`src/rtl/line_buf_pkg.sv`:
```
// Shared types and default geometry for the line-buffer controller.
package line_buf_pkg;

  typedef enum logic [2:0] {
    IDLE  = 3'd0,
    CLEAR = 3'd1,
    RUN   = 3'd2,
    DONE  = 3'd3,
    ERR   = 3'd4
  } state_e;

  localparam int DEF_INPUT_SIZE   = 8;
  localparam int DEF_LINE_WIDTH   = 114;
  localparam int DEF_FRAME_HEIGHT = 114;
  localparam int DEF_KERNEL       = 4;
  localparam int WIN_COORD_W      = 7;

  function automatic int cnt_width(input int n);
    return (n > 1) ? $clog2(n) : 1;
  endfunction

endpackage

```
`src/rtl/line_buf_ctrl.sv`:
```
// Sequences a line buffer through clear, pixel streaming and window-ready
// strobes for one frame; the buffer itself lives in the parent.
module line_buf_ctrl
  import line_buf_pkg::*;
#(
  parameter int INPUT_SIZE   = DEF_INPUT_SIZE,
  parameter int LINE_WIDTH   = DEF_LINE_WIDTH,
  parameter int FRAME_HEIGHT = DEF_FRAME_HEIGHT,
  parameter int KERNEL       = DEF_KERNEL
) (
  input  logic                   clk,
  input  logic                   rst,
  input  logic                   start,
  input  logic                   in_valid,
  input  logic [INPUT_SIZE-1:0]  in_data,
  output logic                   in_ready,
  output logic                   buf_rst,
  output logic                   buf_en,
  output logic [INPUT_SIZE-1:0]  buf_wdata,
  output logic                   win_valid,
  output logic [WIN_COORD_W-1:0] win_row,
  output logic [WIN_COORD_W-1:0] win_col,
  output logic                   busy,
  output logic                   frame_done,
  output logic                   err_underrun,
  output state_e                 dbg_state
);

  localparam int CW = cnt_width(LINE_WIDTH);
  localparam int RW = cnt_width(FRAME_HEIGHT);
  localparam logic [CW-1:0] COL_LAST = CW'(LINE_WIDTH - 1);
  localparam logic [RW-1:0] ROW_LAST = RW'(FRAME_HEIGHT - 1);
  localparam logic [CW-1:0] COL_K    = CW'(KERNEL - 1);
  localparam logic [RW-1:0] ROW_K    = RW'(KERNEL - 1);

  state_e                 state_q, state_d;
  logic [CW-1:0]          col_q, col_d;
  logic [RW-1:0]          row_q, row_d;
  logic [CW-1:0]          clr_q, clr_d;
  logic                   started_q, started_d;
  logic                   err_q, err_d;
  logic                   win_valid_q, win_valid_d;
  logic [WIN_COORD_W-1:0] win_row_q, win_row_d;
  logic [WIN_COORD_W-1:0] win_col_q, win_col_d;

  // Handshake: a pixel moves when in_valid && in_ready; in_ready is high only
  // in RUN. Once the first pixel moves, in_valid must stay high until the
  // frame's last pixel, otherwise the controller latches an underrun.
  always_comb begin
    state_d     = state_q;
    col_d       = col_q;
    row_d       = row_q;
    clr_d       = clr_q;
    started_d   = started_q;
    err_d       = err_q;
    win_valid_d = 1'b0;
    win_row_d   = win_row_q;
    win_col_d   = win_col_q;
    in_ready    = 1'b0;
    buf_en      = 1'b0;
    buf_rst     = 1'b0;
    busy        = 1'b0;
    frame_done  = 1'b0;

    case (state_q)
      IDLE: begin
        buf_rst = 1'b1;
        if (start) begin
          state_d   = CLEAR;
          col_d     = '0;
          row_d     = '0;
          clr_d     = '0;
          started_d = 1'b0;
        end
      end
      CLEAR: begin
        busy = 1'b1;
        if (clr_q == COL_LAST) begin
          clr_d   = '0;
          state_d = RUN;
        end else begin
          clr_d = clr_q + 1'b1;
        end
      end
      RUN: begin
        busy     = 1'b1;
        in_ready = 1'b1;
        buf_en   = in_valid;
        if (in_valid) begin
          started_d = 1'b1;
          if ((row_q >= ROW_K) && (col_q >= COL_K)) begin
            win_valid_d = 1'b1;
            win_row_d   = WIN_COORD_W'(row_q);
            win_col_d   = WIN_COORD_W'(col_q);
          end
          if (col_q == COL_LAST) begin
            col_d = '0;
            if (row_q == ROW_LAST) begin
              row_d   = '0;
              state_d = DONE;
            end else begin
              row_d = row_q + 1'b1;
            end
          end else begin
            col_d = col_q + 1'b1;
          end
        end else if (started_q) begin
          err_d   = 1'b1;
          state_d = ERR;
        end else begin
          // Waiting for the first pixel: hold the buffer so it cannot advance.
          buf_rst = 1'b1;
        end
      end
      DONE: begin
        busy       = 1'b1;
        frame_done = 1'b1;
        state_d    = IDLE;
      end
      ERR: begin
        buf_rst = 1'b1;
        if (start) begin
          err_d     = 1'b0;
          state_d   = CLEAR;
          col_d     = '0;
          row_d     = '0;
          clr_d     = '0;
          started_d = 1'b0;
        end
      end
      default: state_d = IDLE;
    endcase
  end

  always_ff @(posedge clk or negedge rst) begin
    if (!rst) begin
      state_q     <= IDLE;
      col_q       <= '0;
      row_q       <= '0;
      clr_q       <= '0;
      started_q   <= 1'b0;
      err_q       <= 1'b0;
      win_valid_q <= 1'b0;
      win_row_q   <= '0;
      win_col_q   <= '0;
    end else begin
      state_q     <= state_d;
      col_q       <= col_d;
      row_q       <= row_d;
      clr_q       <= clr_d;
      started_q   <= started_d;
      err_q       <= err_d;
      win_valid_q <= win_valid_d;
      win_row_q   <= win_row_d;
      win_col_q   <= win_col_d;
    end
  end

  assign buf_wdata    = in_data;
  assign win_valid    = win_valid_q;
  assign win_row      = win_row_q;
  assign win_col      = win_col_q;
  assign err_underrun = err_q;
  assign dbg_state    = state_q;

endmodule

```
`config.mk`:
```
export PLATFORM = asap7
export DESIGN_NAME = line_buf_ctrl
export DESIGN_NICKNAME = d
export VERILOG_FILES = /design/src/rtl/line_buf_pkg.sv /design/src/rtl/line_buf_ctrl.sv
export SDC_FILE = /design/constraint.sdc
export NUM_CORES = 1
export LEC_CHECK = 0
export BUFFER_PORTS_ARGS = -buffer_cell BUFx3_ASAP7_75t_R
export CAP_MARGIN = 20
export CORE_UTILIZATION = 35
export CORNER = TC
export DETAILED_ROUTE_END_ITERATION = 8
export GPL_ROUTABILITY_DRIVEN = 0
export PLACE_DENSITY = 0.59
export SLEW_MARGIN = 20
export SYNTH_ARGS = -nofsm -noshare
export SYNTH_HDL_FRONTEND = slang
export SYNTH_SLANG_ARGS = --single-unit
export TNS_END_PERCENT = 20
```
`constraint.sdc`:
```
# times in ps, capacitances in fF
create_clock -name clk -period 520 [get_ports clk]
set_input_delay 104 -clock clk [delete_from_list [all_inputs] [get_ports clk]]
set_output_delay 104 -clock clk [all_outputs]
set_load 1 [all_outputs]
```
==> results.md, run 1 <==
* R2R depth at 4
* I/O pin count at 44
* Delay-heaviest family, CP: flip-flops
* Max stage delay on crit path at 100 ps
* Port Buffers at 27
* Clock-pin slew on the worst setup and hold paths at 37 ps
* CTS tree: done
* CTS sink count at 41
* Mapped cell area at 33.97 sq um
* Yosys cell types at 33
* Maximum clock path buffer count at 2
* Starting Density at 0.3576
* Number of global-route vias before repair at 2067
* FF+latch area at about 16 sq um
* Leading area contributor after synthesis: DFFASRHQNx1
* Drt pass-1 iters at 4
* RSZ-0062 raised after global routing: false
* Post-layout min period at between 400 and 500 ps
* Routed wire length at 552 um
* H-tree Lvls at 2
* Clock root buffer: BUFx2
* Power Density at slightly above 10000 nW/um^2
* Syn Inst Count at 247
* Wire per inst at about 1.5 um
* Die Span Y at 11.85 um
* Clock skew at 5.623 ps
* Share of layout cells above drive strength 1 at 0.2667
* Clock power share at 0.118
* Nets at 312
* Worst Setup SP: dbg_state[0]
* Top FF cell, synth: DFFASRHQNx1
* Sw power at 153.4 uW
* Slew HR at 0.6028
* Overall die width at roughly 12 um
* Gr usage total at 0.05051
* Cts hold-fix bufs at 0
* Worst-margin pin slew at 127.1 ps
* First-pass GRT wire length at 929 um
* Yosys top cell area share at 0.4575
* Power, Total at 393.2 uW
* Dpl hpwl at 411.6 um
* M4 routed WL at 54 um
* ANT cells at 0
* CTS Buf Count at 5
* # setup viols final at 0
* Pre-CTS worst setup slack at between 150 and 200 ps
* Fin. Hold Viols at 0
* Async set or reset register ratio after synthesis at 1.000
* DR vias/cell at about 6.0
* Worst EP arrival at 312 ps
* Critical path class: register to output port
* M2 GRT Util at 0.1218
* Die area at around 140 sq um
* Pin count of the biggest net entering global routing at 42
* FMAX at 2405 MHz
* Hold Startpoint: win_row[5]
* Hold Path End: win_row[5]
* Wire length on M2 at 240 um
* Req. time, crit path at just over 400 ps
* Residual DRC at 0
* P_leak at approximately 0.026 uW
* Worst r2r src: dbg_state[0]
* CP bufs+invs at 3
* Crit. End Element: output port
* Cells along the critical path: INVx2 -> OR4x1 -> INVx3 -> BUFx3
* Area delta synth->final at 14.51%
* Combinational group share of total power at 0.513
* Seq pwr share at 0.368
* Routing usage on M4 at 0.02239
* TNS Setup at 0 ps
* Synth top area cells: DFFASRHQNx1, OA21x2, NAND2x1
* Yosys warns at 1
* Initial drt markers at 63
* FF-to-FF End: win_row[4]
* # rows at 36
* Syn avg cell area at 0.1375 sq um
* Slowest-stage cell, CP: DFFASRHQNx1
* Setup Buffers After CTS at 0
* Critical Path Fanout Max at 11
* Total congestion overflow at 0
* Layout Utilization at 0.4095
* Worst Hold Class: register to register
* Worst hold stages at 1
* Net Sw Frac at 0.3901
* Post-cts resize count at 0
* Worst R2R Setup Slack at 177 ps
* Count leader, synth: DFFASRHQNx1
* Multi-input logic area at 14.74 sq um
* Via count at ~2200
* Startpoint types: register
* Final WS setup at 104.2 ps
* M3 Track Usage GR at 0.09249
* Layer with the highest usage: M2
* Hold slack at 54.10 ps
* Fin crit share at 0.7997
* Clock latency on the worst-skew pair at between 50 and 60 ps
* Worst vdd ir at 3.795 mV
* Int Power at 239.8 uW
* Top cells by count, synth: DFFASRHQNx1, INVx1, NAND2x1
* Core Region at between 90 and 100 sq um
* Routed wl M3 at between 200 and 250 um
* Sequential element share of the synthesized area at 0.4575
* Final Slew Violations at 0
* Outcome: complete, no violations
* #FFs+latches synth at 41
* Fillers at 482
* Maxcap violations at 0
* Post-route ant nets at 0
## state kept, by name (all words and copies together) (netlist names)
signal,cells
dbg_state,3
err_underrun,1
clr_q,7
win_valid,1
win_row,7
started_q,1
col_q,7
win_col,7
row_q,7
## stage by stage
stage / instance area, sq um / instances
6_report: 38.90 / 372
5_1_grt: 38.90 / 372
4_1_cts: 38.90 / 372
3_5_place_dp: 38.27 / 365
3_3_place_gp: 38.27 / 365
2_1_floorplan: 35.72 / 287
## routing by layer
metal / up-vias / part of all wire
M1: 886 / -
M2: 1227 / 0.43
M3: 97 / 0.45
M4: 19 / 0.098
M5: 8 / 0.020
M6: 0 / 0
M7: - / 0
## cell type report
| cell class | count | area share |
|---|---|---|
| tie | 41 | 0.04610 |
| multi-input combinational | 147 | 0.3789 |
| tap | 72 | 0.05397 |
| clock inverter | 1 | 0.002249 |
| sequential | 41 | 0.3996 |
| inverter | 37 | 0.04460 |
| timing repair buffer | 27 | 0.06072 |
| clock buffer | 6 | 0.01387 |
## power by group through the flow
stage | sequential [uW] | combinational, uW | clock (uW)
6_report | 145 | 202 | 46.6
2_1_floorplan | 131 | 174 | 0
4_1_cts | 145 | 204 | 47.9
3_5_place_dp | 148 | 204 | 0
3_3_place_gp | 148 | 203 | 0
5_1_grt | 147 | 214 | 50.2
## worst max-delay path by stage
stage / endpoint / slack [ps] / depth (start not counted)
2_1_floorplan: buf_en / 217 / 4
4_1_cts: buf_en / 102 / 4
3_3_place_gp: buf_en / 154 / 5
5_1_grt: buf_en / 90 / 4
6_report: buf_en / 104 / 4
3_5_place_dp: buf_en / 153 / 5
## cells in the final DEF, fill, tap and decap left out
cell,instances
BUFx3,27
OR2x2,7
DFFASRHQNx1,41
INVx4,2
AOI22x1,1
AOI21x1,2
AND4x2,1
INVx2,3
BUFx2,5
AO32x1,10
BUFx8,1
NAND2x1,23
TIEHIx1,41
OR3x1,14
AND2x2,6
AO221x1,1
OAI21x1,8
XNOR2x2,2
NOR2x1,7
OR4x1,8
AND5x1,2
AND4x1,2
OA211x2,1
AO21x1,14
OR5x1,1
OA21x2,22
AND3x1,11
INVx1,32
XOR2x2,1
NOR3x2,1
INVx3,1
NOR3x1,2
## worst reg2reg max path: cells and delay by family, from the launching register on
kind | cells | stage delay, ps
AND/OR/NAND/NOR | 2 | 149
flip-flops | 1 | 100
AO/OA/AOI/OAI | 1 | 44
buffers and inverters | 1 | 32
## logic make-up after synthesis
family / share of synthesized area
AO/OA/AOI/OAI: 0.1828
XOR/XNOR: 0.01416
buffers and inverters: 0.1073
flip-flops: 0.4575
other: 0.001288
AND/OR/NAND/NOR: 0.2369
Power figures use the tool's default switching activity.
==> run 2: changes to the inputs <==
clock period = 420 ps   (was 520 ps; I/O delays follow)
==> run 2 against run 1 <==
Sequential power rose by 23%. Combinational power up 25%. Sequential cell count unchanged. Clock-buffer cell count is the same. Largest power group unchanged.
==> results.md, run 2 (synthesis results as in run 1) <==
* Outcome: complete, no violations
* Final Slew Violations at 0
* Power Density at 12580 nW/um^2
* Worst R2R Setup Slack at 80 ps
* Area delta synth->final at 14.51%
* Startpoint types: register
* Non-filler instance count after layout at 372
* Crit. End Element: output port
* Dpl hpwl at 429.1 um
* Core Region at ~95 sq um
* ANT cells at 0
* Gr usage total at 0.05294
* Cts hold-fix bufs at 0
* Pin count of the biggest net entering global routing at 42
* Worst vdd ir at around 3.4 mV
* M4 routed WL at 63 um
* R2R depth at 4
* Worst EP arrival at 312 ps
* Die Span Y at around 12 um
* Wire per inst at about 1.6 um
* Most frequent cells in the layout: DFFASRHQNx1, TIEHIx1, INVx1
* P_leak at 0.02627 uW
* Routed wire length at 582 um
* Post-route ant nets at 0
* CTS Buf Count at 5
* Multi-input logic area at 14.74 sq um
* Setup Buffers After CTS at 0
* Clock skew at 5.219 ps
* Fin crit share at 0.9430
* Max stage delay on crit path at roughly 100 ps
* Post-layout min period at 396.1 ps
* I/O pin count at 44
* Critical path class: register to output port
* Number of global-route vias before repair at ~2100
* # setup viols final at 0
* Clock latency on the worst-skew pair at 54 ps
* Fillers at a little over 500
* Placed Instance Area at roughly 38 sq um
* FF+latch area at 15.54 sq um
* Worst Hold Class: input pin to async pin
* FMAX at 2525 MHz
* Slowest-stage cell, CP: DFFASRHQNx1
* Fin. Hold Viols at 0
* FF-to-FF End: win_col[5]
* Initial drt markers at 49
* First-pass GRT wire length at 971 um
* Clock root buffer: BUFx2
* Port Buffers at 27
* Via count at about 2300
* Maximum clock path buffer count at 2
* Starting Density at 0.3576
* Wire length on M2 at between 200 and 250 um
* Drt pass-1 iters at 4
* DR vias/cell at 6.145
* TNS Setup at 0 ps
* RSZ-0062 raised after global routing: false
* Die area at 140.4 sq um
* Worst-margin pin slew at about 130 ps
* Critical Path Fanout Max at 11
* Placed Cells at 365
* Final Instance Area at around 39 sq um
* Post-cts resize count at 0
* Share of layout cells above drive strength 1 at 0.2667
* # rows at 36
* Maxcap violations at 0
* Req. time, crit path at 336 ps
* Overall die width at between 10 and 15 um
* Cells along the critical path: INVx2 -> OR4x1 -> INVx3 -> BUFx3
* Routed wl M3 at 266 um
* CTS tree: done
* CTS sink count at 41
* Total congestion overflow at 0
* Nets at 312
* Clock-pin slew on the worst setup and hold paths at 36 ps
* Worst r2r src: dbg_state[0]
* Slew HR at 0.6039
* Residual DRC at 0
* H-tree Lvls at 2
-- run 2: power by group --
part           switching [uW]  internal [uW]  total, uW
Clock                    37.0           21.3       58.3
Sequential               35.3            144        179
Combinational             120            132        252
Total                     192            297        489
-- run 2: final cells by class --
type	instances	share of cell area
clock buffers	6	0.01387
clock inverters	1	0.002249
inverters	37	0.04460
multi-input cells	147	0.3789
flip-flops and latches	41	0.3996
well taps	72	0.05397
tie cells	41	0.04610
repair buffers	27	0.06072
-- run 2: through the flow --
stage | hold WS, ps | setup slack (ps) | power [uW] | util
finish | 41.23 | 23.94 | 489.3 | 0.4095
floorplan | 54.76 | 148.0 | 377.8 | -
CTS | 42.23 | 22.30 | 493.7 | 0.4095
global placement | 57.19 | 90.05 | 435.0 | 0.4029
detailed placement | 57.98 | 85.64 | 436.6 | 0.4029
global route | 41.35 | 8.035 | 510.9 | 0.4095
-- run 2: how the worst max path moves through the flow --
stage,slack [ps],to,startpoint
6_report,24,buf_en,dbg_state[0]
5_1_grt,8,buf_en,dbg_state[0]
4_1_cts,22,buf_en,dbg_state[0]
3_5_place_dp,86,win_row[0],dbg_state[0]
3_3_place_gp,90,win_col[3],in_valid
2_1_floorplan,148,win_col[6],in_valid
-- run 2: critical path, delay by kind of cell (launching register included) --
kind,cells,cell delay (ps)
buf+inv,3,83
flops,1,99
simple gates,1,73
-- run 2: per-layer routing --
layer  global-route usage  share of wire
M3                0.09738           0.46
M6               0.001826              0
M7                      0              0
M5                0.01295          0.019
M4                0.02501           0.11
M2                 0.1251           0.41
==> run 3: changes to the inputs <==
==> constraint.sdc (replaced) <==
# times in ps, capacitances in fF
create_clock -name clk -period 420 [get_ports clk]
set_input_delay 63 -clock clk [delete_from_list [all_inputs] [get_ports clk]]
set_output_delay 63 -clock clk [all_outputs]
set_load 1 [all_outputs]
==> run 3 against run 2 <==
Cell count grew 0.27%. Worst hold slack lost 22 ps. Sequential cell count is the same. Non-clock buffer count stayed put. Largest cell class unchanged. Wire length decreased by 0.17%.
==> results.md, run 3 (synthesis results as in run 1) <==
* Outcome: complete, no violations
* Startpoint types: register
* Post-cts resize count at 0
* Setup Buffers After CTS at 0
* Crit. End Element: output port
* Via count at approximately 2300
* Dpl hpwl at 423.1 um
* Fin crit share at 0.9050
* Wire length on M2 at 240 um
* Final Slew Violations at 0
* Cells along the critical path: INVx2 -> OR4x1 -> INVx3 -> BUFx3
* H-tree Lvls at 2
* Residual DRC at 0
* First-pass GRT wire length at ~950 um
* Clock root buffer: BUFx2
* Power Density at between 10000 and 15000 nW/um^2
* Gr usage total at 0.05210
* Number of global-route vias before repair at 2041
* Maximum clock path buffer count at 2
* Routed wire length at 581 um
* P_leak at 0.02660 uW
* Maxcap violations at 0
* Overall die width at 11.85 um
* Slowest-stage cell, CP: DFFASRHQNx1
* Core Region at 95.00 sq um
* Worst Hold Class: input pin to async pin
* CTS Buf Count at 5
* FMAX at about 2600 MHz
* Clock skew at 6.193 ps
* TNS Setup at 0 ps
* Critical Path Fanout Max at 11
* Post-route ant nets at 0
* Fin. Hold Viols at 0
* Total congestion overflow at 0
* Die area at between 100 and 150 sq um
* Hold slack at 18.88 ps
* Worst EP arrival at 317 ps
* M4 routed WL at 65 um
* Die Span Y at 11.85 um
* Worst-margin pin slew at ~120 ps
* Pre-CTS worst setup slack at 86.74 ps
* Share of layout cells above drive strength 1 at 0.2691
* CTS sink count at 41
* Nets at 312
* I/O pin count at 44
* RSZ-0062 raised after global routing: false
* Routed wl M3 at 263 um
* Cts hold-fix bufs at 0
* FF+latch area at ~16 sq um
* Worst vdd ir at 3.507 mV
* Port Buffers at 27
* Initial drt markers at 45
* Multi-input logic area at 14.74 sq um
* Req. time, crit path at 357 ps
* Fillers at between 500 and 600
* DR vias/cell at 6.115
* Wire per inst at 1.558 um
* ANT cells at 0
* Slew HR at 0.6125
* Most frequent cells in the layout: DFFASRHQNx1, TIEHIx1, INVx1
* Max stage delay on crit path at between 100 and 150 ps
* Pin count of the biggest net entering global routing at between 40 and 50
* Drt pass-1 iters at 4
* Area delta synth->final at 15.15%
* Clock-pin slew on the worst setup and hold paths at 40 ps
* Critical path class: register to output port
* CTS tree: done
* # rows at 36
* # setup viols final at 0
* Post-layout min period at around 380 ps
* Final WS setup at 39.90 ps
* Starting Density at 0.3576
* Clock latency on the worst-skew pair at about 55 ps
==> run 3: path summary, 6_finish.rpt <==
path	startpoint	end	slack [ps]	cells after the start
setup / recovery	dbg_state[0]	buf_en	40	4
hold / removal	rst	win_col[2]	19	1
setup reg to reg	dbg_state[0]	win_col[3]	77	4
hold reg to reg	win_row[5]	win_row[5]	54	1
max in group asynchronous	rst	row_q[1]	368	1
min in group clk	in_valid	col_q[2]	25	2
==> run 3: stage by stage <==
| step | total power, uW | instances | util | area, sq um |
|---|---|---|---|---|
| floorplan | 377.8 | 287 | - | 35.72 |
| global placement | 435.1 | 365 | 0.4029 | 38.27 |
| detailed placement | 435.6 | 365 | 0.4029 | 38.27 |
| CTS | 505.6 | 373 | 0.4118 | 39.12 |
| global route | 523.0 | 373 | 0.4118 | 39.12 |
| finish | 501.0 | 373 | 0.4118 | 39.12 |
==> run 3: cell type report <==
cell class / count / area share
Sequential cell: 41 / 0.3973
Multi-Input combinational cell: 147 / 0.3768
Timing Repair Buffer: 27 / 0.06038
Tap cell: 72 / 0.05367
Tie cell: 41 / 0.04584
Inverter: 37 / 0.04435
Clock buffer: 7 / 0.01901
Clock inverter: 1 / 0.002609
==> run 3: where the power goes <==
part	internal (uW)	switching [uW]
logic	132	120
registers	144	35.3
clock network	31.6	39.1
==> run 3: metal layers <==
layer  track usage  vias to the layer above  share of wire
M2          0.1254                     1246           0.41
M7               0                        -              0
M1               -                      887              -
M4         0.02297                       21           0.11
M6        0.001826                        0              0
M3         0.09582                      119           0.45
M5         0.01175                        8          0.019
==> run 3: worst max-delay path, delay by kind of cell (launching register included) <==
| family | cells | cell delay [ps] |
|---|---|---|
| flops | 1 | 102 |
| buf+inv | 3 | 84 |
| simple gates | 1 | 74 |
